File: config.mk
export PLATFORM = asap7
export DESIGN_NAME = dae_layer_sequencer
export DESIGN_NICKNAME = d
export VERILOG_FILES = /design/src/rtl/dae_pkg.sv /design/src/rtl/dae_mac_act.sv /design/src/rtl/dae_layer_sequencer.sv
export SDC_FILE = /design/constraint.sdc
export NUM_CORES = 1
export LEC_CHECK = 0
export ABC_AREA = 0
export CAP_MARGIN = 10
export CORE_MARGIN = 2
export CORE_UTILIZATION = 35
export CORNER = TC
export CTS_CLUSTER_SIZE = 8
export DETAILED_ROUTE_END_ITERATION = 8
export DONT_BUFFER_PORTS = 1
export GPL_ROUTABILITY_DRIVEN = 0
export PLACE_DENSITY = 0.57
export SETUP_SLACK_MARGIN = 15.0
export SYNTH_ARGS = -nofsm -noshare
export SYNTH_HDL_FRONTEND = slang
export SYNTH_SLANG_ARGS = --single-unit
export TNS_END_PERCENT = 20
File: constraint.sdc
# times in ps, capacitances in fF
create_clock -name clk -period 1500 [get_ports clk]
set_clock_uncertainty 10 [all_clocks]
set_input_delay 75 -clock clk [delete_from_list [all_inputs] [get_ports clk]]
set_output_delay 75 -clock clk [all_outputs]
set_load 0.5 [all_outputs]
File: src/rtl/dae_pkg.sv
// dae_pkg: shared constants and FSM encoding for the DAE layer sequencer.
// Optional build macro LEAKY_RELU_EN selects the leaky activation.
package dae_pkg;

  localparam int DATA_W_DEF = 8;
  localparam int SAT_MAX = 127;
  localparam int SAT_MIN = -128;
  localparam int LEAKY_SHIFT = 3;

  localparam logic [2:0] ST_IDLE = 3'd0;
  localparam logic [2:0] ST_LOAD = 3'd1;
  localparam logic [2:0] ST_MAC = 3'd2;
  localparam logic [2:0] ST_BIAS = 3'd3;
  localparam logic [2:0] ST_EMIT = 3'd4;

  typedef enum logic [2:0] {
    S_IDLE = ST_IDLE,
    S_LOAD = ST_LOAD,
    S_MAC = ST_MAC,
    S_BIAS = ST_BIAS,
    S_EMIT = ST_EMIT
  } state_t;

endpackage

File: src/rtl/dae_mac_act.sv
// dae_mac_act: signed MAC accumulator, bias add and saturating activation.
// LEAKY_RELU_EN: negatives become acc_b >>> LEAKY_SHIFT, else ReLU to 0.
module dae_mac_act
  import dae_pkg::*;
#(
  parameter int DATA_W = DATA_W_DEF,
  parameter int ACC_W = 20
) (
  input logic clk,
  input logic rst_n,
  input logic clear,
  input logic acc_en,
  input logic bias_en,
  input logic signed [DATA_W-1:0] x,
  input logic signed [DATA_W-1:0] w,
  input logic signed [DATA_W-1:0] b,
  output logic signed [DATA_W-1:0] act
);

  localparam int PW = 2 * DATA_W;
  localparam logic signed [DATA_W-1:0] SMAX =
    {1'b0, {(DATA_W-1){1'b1}}};

  logic signed [PW-1:0] xe;
  logic signed [PW-1:0] we;
  logic signed [PW-1:0] prod;
  logic signed [ACC_W-1:0] prod_x;
  logic signed [ACC_W-1:0] acc;
  logic signed [ACC_W:0] acc_b;
  logic neg;
  logic pos_ovf;
  logic signed [DATA_W-1:0] act_nxt;

  assign xe = {{DATA_W{x[DATA_W-1]}}, x};
  assign we = {{DATA_W{w[DATA_W-1]}}, w};
  assign prod = xe * we;
  assign prod_x = {{(ACC_W-PW){prod[PW-1]}}, prod};

  assign acc_b = {acc[ACC_W-1], acc}
               + {{(ACC_W+1-DATA_W){b[DATA_W-1]}}, b};
  assign neg = acc_b[ACC_W];
  assign pos_ovf = !neg && (|acc_b[ACC_W-1:DATA_W-1]);

`ifdef LEAKY_RELU_EN
  logic signed [ACC_W:0] sh;
  logic neg_ovf;
  localparam logic signed [DATA_W-1:0] SMIN =
    {1'b1, {(DATA_W-1){1'b0}}};

  assign sh = acc_b >>> LEAKY_SHIFT;
  assign neg_ovf = !(&sh[ACC_W:DATA_W-1]);
`endif

  // activation and saturation of the biased sum
  always_comb begin
    act_nxt = acc_b[DATA_W-1:0];
    unique case (1'b1)
      pos_ovf: act_nxt = SMAX;
`ifdef LEAKY_RELU_EN
      neg: act_nxt = neg_ovf ? SMIN : sh[DATA_W-1:0];
`else
      neg: act_nxt = '0;
`endif
      default: act_nxt = acc_b[DATA_W-1:0];
    endcase
  end

  // accumulator and registered activation output
  always_ff @(posedge clk or negedge rst_n) begin
    if (!rst_n) begin
      acc <= '0;
      act <= '0;
    end else begin
      if (clear) begin
        acc <= '0;
      end else if (acc_en) begin
        acc <= acc + prod_x;
      end
      if (bias_en) begin
        act <= act_nxt;
      end
    end
  end

endmodule

File: src/rtl/dae_layer_sequencer.sv
// dae_layer_sequencer: one dense DAE layer on a shared MAC/activation unit.
// Build macro LEAKY_RELU_EN selects leaky activation inside dae_mac_act.
module dae_layer_sequencer
  import dae_pkg::*;
#(
  parameter int N_IN = 16,
  parameter int N_OUT = 8,
  parameter int DATA_W = DATA_W_DEF,
  parameter int ACC_W = 20,
  localparam int AW = $clog2(N_IN * N_OUT),
  localparam int IW = $clog2(N_IN),
  localparam int JW = (N_OUT > 1) ? $clog2(N_OUT) : 1
) (
  input logic clk,
  input logic rst_n,
  input logic in_valid,
  output logic in_ready,
  input logic signed [DATA_W-1:0] in_data,
  output logic [AW-1:0] w_addr,
  input logic signed [DATA_W-1:0] w_data,
  output logic [JW-1:0] b_addr,
  input logic signed [DATA_W-1:0] b_data,
  output logic out_valid,
  input logic out_ready,
  output logic signed [DATA_W-1:0] out_data,
  output logic [JW-1:0] out_idx,
  output logic busy
);

  state_t state;
  state_t state_nxt;
  logic [IW-1:0] i;
  logic [IW-1:0] i_d;
  logic [JW-1:0] j;
  logic drain;
  logic take;
  logic i_max;
  logic last;
  logic clear;
  logic acc_en;
  logic bias_en;
  logic signed [DATA_W-1:0] in_buf [N_IN];

  assign in_ready = (state == S_IDLE) || (state == S_LOAD);
  assign busy = !in_ready;
  assign out_valid = (state == S_EMIT);
  assign out_idx = j;
  assign b_addr = j;
  assign w_addr = AW'({j, i});

  assign take = in_valid && in_ready;
  assign i_max = (i == IW'(N_IN - 1));
  assign last = (j == JW'(N_OUT - 1));

  // state register
  always_ff @(posedge clk or negedge rst_n) begin
    if (!rst_n) begin
      state <= S_IDLE;
    end else begin
      state <= state_nxt;
    end
  end

  // next state and datapath strobes
  always_comb begin
    state_nxt = state;
    clear = 1'b0;
    acc_en = 1'b0;
    bias_en = 1'b0;
    unique case (state)
      S_IDLE, S_LOAD: begin
        if (take) begin
          state_nxt = S_LOAD;
          if (i_max) begin
            state_nxt = S_MAC;
            clear = 1'b1;
          end
        end
      end
      S_MAC: begin
        acc_en = (i != '0) || drain;
        if (drain) begin
          state_nxt = S_BIAS;
        end
      end
      S_BIAS: begin
        bias_en = 1'b1;
        state_nxt = S_EMIT;
      end
      S_EMIT: begin
        if (out_ready) begin
          if (last) begin
            state_nxt = S_IDLE;
          end else begin
            state_nxt = S_MAC;
            clear = 1'b1;
          end
        end
      end
      default: state_nxt = S_IDLE;
    endcase
  end

  // input/tap counter i, neuron counter j, drain flag
  always_ff @(posedge clk or negedge rst_n) begin
    if (!rst_n) begin
      i <= '0;
      i_d <= '0;
      j <= '0;
      drain <= 1'b0;
    end else begin
      i_d <= i;
      unique case (state)
        S_IDLE, S_LOAD: begin
          if (take) begin
            i <= i + IW'(1);
          end
        end
        S_MAC: begin
          if (drain) begin
            drain <= 1'b0;
          end else begin
            i <= i + IW'(1);
            drain <= i_max;
          end
        end
        S_EMIT: begin
          if (out_ready) begin
            j <= last ? '0 : j + JW'(1);
          end
        end
        default: ;
      endcase
    end
  end

  // input frame buffer
  always_ff @(posedge clk or negedge rst_n) begin
    if (!rst_n) begin
      for (int k = 0; k < N_IN; k++) begin
        in_buf[k] <= '0;
      end
    end else if (take) begin
      in_buf[i] <= in_data;
    end
  end

  dae_mac_act #(
    .DATA_W(DATA_W),
    .ACC_W(ACC_W)
  ) u_mac (
    .clk(clk),
    .rst_n(rst_n),
    .clear(clear),
    .acc_en(acc_en),
    .bias_en(bias_en),
    .x(in_buf[i_d]),
    .w(w_data),
    .b(b_data),
    .act(out_data)
  );

endmodule

==> results of run 1 <==
-- worst max-delay path, stage by stage, from the launching register on --
cell and delay, ps:
DFFASRHQNx1 64, BUFx6f 53, AND2x2 47, AO211x2 22, OA211x2 38, OR3x1 42, NAND2x1 52, AND2x2 83
FAx1 67, INVx1 20, FAx1 43, INVx1 21, FAx1 39, INVx1 19, FAx1 67, FAx1 104
FAx1 52, INVx1 25, OA211x2 38, AOI221x1 25, OA211x2 39, AO221x1 30, AND3x1 34, NAND2x1 15
OA21x2 19, OR4x1 40, XNOR2x1 24, OAI22x1 14
-- layer usage --
| metal | global-route usage | vias up | wire (microns) |
|---|---|---|---|
| M7 | 0 | - | 0 |
| M6 | 0 | 0 | 0 |
| M5 | 0.0146 | 0 | 91 |
| M4 | 0.0194 | 73 | 369 |
| M3 | 0.136 | 690 | 2190 |
| M2 | 0.164 | 8070 | 1800 |
| M1 | - | 5083 | - |
-- logic make-up (layout without fill, tap and decap cells) --
logic type,after synthesis,after routing
other,2,171
buffers and inverters,317,264
XOR/XNOR,97,97
AND/OR/NAND/NOR,522,522
AO/OA/AOI/OAI,389,389
flip-flops,170,170
adder cells (fa/ha/maj),96,96
-- cell type report --
type                       instances  area, sq um  area share
clock buffer                      20         5.66      0.0258
clock inverter                    12         2.14     0.00979
inverter                         212         9.37      0.0428
multi-input combinational       1104          122       0.559
sequential                       170         64.4       0.294
tap                              176         5.13      0.0234
tie                              171         7.48      0.0342
timing repair buffer              20         2.38      0.0109
-- final timing paths --
| kind | startpoint | end | slack (ps) |
|---|---|---|---|
| max reg2reg | i_d[0] | u_mac.acc[18] | 291 |
| max in group asynchronous | rst_n | in_buf[87] | 1252 |
| max | i_d[0] | u_mac.acc[18] | 291 |
| min in group clk | out_ready | state[2] | 9 |
| min reg2reg | in_buf[87] | in_buf[87] | 48 |
| min | rst_n | in_buf[86] | 9 |
-- synthesized netlist by cell type, types with 3 or more instances --
cell type / instances / area [sq um]
NAND3x1: 6 / 0.962
XNOR2x2: 73 / 11.7
OA21x2: 83 / 8.47
BUFx3: 4 / 0.350
MAJx2: 18 / 2.36
BUFx2: 100 / 7.29
NOR2x1: 88 / 7.70
DFFASRHQNx1: 170 / 64.4
AO221x1: 6 / 0.875
OR4x1: 12 / 1.22
AO22x1: 6 / 0.787
OAI21x1: 32 / 3.73
FAx1: 78 / 15.9
OAI22x1: 5 / 0.729
OR5x1: 11 / 1.28
AOI211x1: 5 / 0.875
INVx1: 207 / 9.05
AOI21x1: 15 / 1.75
AOI221x1: 3 / 0.612
AND4x1: 11 / 1.12
AND3x1: 49 / 4.29
AO21x1: 151 / 13.2
NOR3x1: 3 / 0.481
AND2x2: 69 / 6.04
NAND2x1: 170 / 14.9
OA211x2: 68 / 7.93
OR2x2: 41 / 3.59
INVx2: 3 / 0.175
OR3x1: 59 / 5.16
AO32x1: 4 / 0.467
OA22x2: 4 / 0.583
XOR2x2: 22 / 3.53
-- state kept, by name (all words and copies together) (netlist names) --
signal,count
state,3
in_buf,128
i_d,4
i,4
u_mac.act,7
b_addr,3
drain,1
u_mac.acc,20
-- stage by stage --
step	util	cells
floorplan	-	1762
global placement	0.365	1835
detailed placement	0.365	1835
CTS	0.381	1880
global route	0.383	1885
finish	0.383	1885
==> impl_metrics.ini, run 1 <==
[logic_synthesis]
synth_xor_area_frac = 0.0764
avgSynthCellArea_sq_um = 0.128
yosys.cell_types.count = 44
ys_ff_latch = 170
ys_seq_area_frac = 0.316
yosys.area_share.simple = 0.231
syn_area_sq_um = 204
synth_compound_area_frac = 0.203
ys_async_sr_fraction = 1.00
synth_ff_type = DFFASRHQNx1
synth_fa_ha_area_frac = 0.0896
synth_cells = 1593
ys_warn_count = 1
synth_comb_area_leader = simple AND/OR/NAND/NOR gates

[floorplan]
num_io_pins = 52
core_region_area_sq_um = 572
die_w_microns = 28.1
die_y_microns = 28.1
initial_core_util = 0.357
std_cell_rows = 88
die_area_sq_um = 792

[placed_design]
hpwlAfterDp_mm = 3.23
place_ws_ps = 298
numPortBuffers = 0
place_area_sq_um = 209

[critical_path]
worstPathArrival_ps = 1251
critPathLaunchType = flip-flop
reg2reg_depth = 27
endpoint_kind = flip-flop
crit_required_ps = 1541
critical_path_class = flip-flop to flip-flop
cp_max_fo = 104

[final_layout]
mostFrequentLayoutCells = 207 x INVx1, 170 x NAND2x1, 170 x DFFASRHQNx1, 170 x TIEHIx1, 151 x AO21x1
area_growth_syn_to_layout_pct = 7.33
layout_commonest_cell = INVx1
diodes = 0
fin_area_sq_um = 219
fin_nets = 1802
drive_above_1_share = 0.259
fillers = 2788

[hold_path]
hold_path_class = primary input to asynchronous set/reset pin

[timing]
slew_viol_final = 0
fin_ws_ps = 291
hold_viol = 0
whs_ps = 8.99
rsz0062_at_grt = false
fin_crit_sh = 0.806
worst-slew-pin-transition_ps = 211
max_clock_freq_mhz = 827
setup_viol = 0
slew_headroom = 0.342
fin_crit_ps = 1209
setup_tns_ps = 0

[global_routing]
track_usage = 0.0686
first_global_vias = 12630
grt_pass1_wl_mm = 6.97
globalRoute.totalOverflow = 0
grt_max_degree = 159

[drt]
drtIter0Drc = 341
wl_mm = 4.45
dr.pass1.iters = 4
ant_nets = 0
wl_per_cell_microns = 2.36
drc_errors = 0
num_vias = 13916
routed_via_density = 7.38

[outcome]
outcome = complete, no violations

[clock_network]
clock_latency_ps = 86
postCtsSetupBuffers = 0
cts_root_buf = BUFx8
ctsHoldBuffers = 13
clk_pin_slew_ps = 15
cts_tree = done
cts.path.max_buffers = 2
cts_sinks = 170
cts-htree-levels = 4
cts_buffers = 17

[flow_run]
max_cap_viol_count = 0
Power of run 1 is not shown: default switching activity piles up to over one toggle a cycle in this logic, so the estimate is an artifact.
==> run 2: changes to the inputs <==
- PLACE_DENSITY: 0.57 -> 0.59
- clock period: 1500 -> 990 ps (I/O delays scaled with it)
==> run 2 against run 1 <==
- sequential share of layout area shrank 0.83 points
- wire length grew 0.74%
- via count grew 1.6%
- worst hold slack lost 3.9 ps
- critical path type unchanged
- the run now ends with setup timing unresolved
- count of clock-buffer cells in the layout shrank 2
- highest routed layer unchanged
==> impl_metrics.ini, run 2 (synthesis results as in run 1) <==
[critical_path]
cpMostUsedCell = FAx1
slowest_delay_ps = 93
slowest_stage = FAx1
critPathLaunchType = flip-flop
reg2reg_to = u_mac.acc[18]
reg2reg_depth = 27
worstPathArrival_ps = 1054
reg2reg_slack_ps = -22
crit_required_ps = 1032
critical_path_class = flip-flop to flip-flop
r2r_start = i_d[0]
cp_max_fo = 11
endpoint_kind = flip-flop

[final_layout]
largest_reg_flops = 128
mostFrequentLayoutCells = 206 x INVx1, 170 x DFFASRHQNx1, 170 x TIEHIx1
fin_nets = 1860
top_regs = in_buf: 128 flops, u_mac.acc: 20 flops, u_mac.act: 7 flops
area_growth_syn_to_layout_pct = 10.5
multi_input_area_sq_um = 123
diodes = 0
fin_area_sq_um = 225
top_register = in_buf
fillers = 2732
layout_commonest_cell = INVx1
drive_above_1_share = 0.286
regArea_sq_um = 64.4

[floorplan]
core_region_area_sq_um = 572
die_y_microns = 28.1
std_cell_rows = 88
die_area_sq_um = 792
die_w_microns = 28.1
num_io_pins = 52
initial_core_util = 0.357

[hold_path]
hold_end = u_mac.acc[1]
whs_path_depth = 4
hold_path_class = primary input to flip-flop
min_from = w_data[0]

[timing]
setup_viol = 1
rsz0062_at_grt = true
worst-slew-pin-transition_ps = 210
fin_crit_sh = 1.02
hold_viol = 0
max_clock_freq_mhz = 988
slew_viol_final = 0
slew_headroom = 0.343
fin_ws_ps = -22.3
fin_crit_ps = 1012
whs_ps = 5.13

[clock_network]
cts_root_buf = BUFx8
cts-htree-levels = 4
cts.path.max_buffers = 2
cts_buffers = 17
cts_tree = done
clk_pin_slew_ps = 16
clock_latency_ps = 86
cts_sinks = 170

[drt]
num_vias = 14136
dr.pass1.iters = 4
routed_via_density = 7.28
drc_errors = 0
wl_mm = 4.48
ant_nets = 0
drtIter0Drc = 324
wl_per_cell_microns = 2.31

[placed_design]
place_area_sq_um = 214
numPortBuffers = 0
place_ws_ps = -35.7
hpwlAfterDp_mm = 3.36

[global_routing]
grt_max_degree = 171
grtUsagem4 = 0.0190
first_global_vias = 12883
grtUsagem2 = 0.156
gr-max-usage-layer = M2
use_m3 = 0.146
globalRoute.totalOverflow = 0
grt_pass1_wl_mm = 6.99
track_usage = 0.0689

[outcome]
outcome = finished with violations
violations = setup timing

[flow_run]
max_cap_viol_count = 0
run 2: layout make-up:
type | instances | area share
clock buffers | 18 | 0.0245
clock inverters | 14 | 0.0112
inverters | 212 | 0.0417
multi-input cells | 1104 | 0.544
flip-flops and latches | 170 | 0.286
well taps | 176 | 0.0228
tie cells | 171 | 0.0332
repair buffers | 78 | 0.0367
run 2: worst max-delay path by stage:
stage | startpoint | to | slack [ps] | cells after the start
global route | i_d[0] | u_mac.acc[18] | -65 | 27
floorplan | i_d[0] | u_mac.acc[18] | -36 | 28
detailed placement | i_d[0] | u_mac.acc[18] | -36 | 26
finish | i_d[0] | u_mac.acc[18] | -22 | 27
CTS | i_d[0] | u_mac.acc[18] | -29 | 27
global placement | i_d[0] | u_mac.acc[18] | -26 | 26
run 2: stage by stage:
step	TNS [ps]	utilization	instances
3_5_place_dp	-35.7	0.374	1886
5_1_grt	-160	0.394	1943
2_1_floorplan	-45.7	-	1762
4_1_cts	-28.9	0.391	1935
3_3_place_gp	-26.1	0.374	1886
6_report	-22.3	0.394	1943
run 2: worst max-delay path: cells and delay by family (launching register included):
kind | cells | cell delay [ps]
compound gates | 8 | 230
xor+xnor | 1 | 24
fa+ha+maj | 6 | 362
buf+inv | 5 | 126
flops | 1 | 59
simple gates | 7 | 163
run 2: metal layers:
metal / part of all wire / routed length (microns)
M2: 0.39 / 1740
M3: 0.52 / 2340
M4: 0.073 / 329
M5: 0.015 / 65
M6: 0 / 0
M7: 0 / 0
run 2: repair_timing:
item,in CTS,in global routing
setup buffers,2,1
setup endpoints to repair,3,6
hold buffers,15,5
pin swaps,5,4
hold endpoints to repair,304,13
Power of run 2 is left out for the same reason.
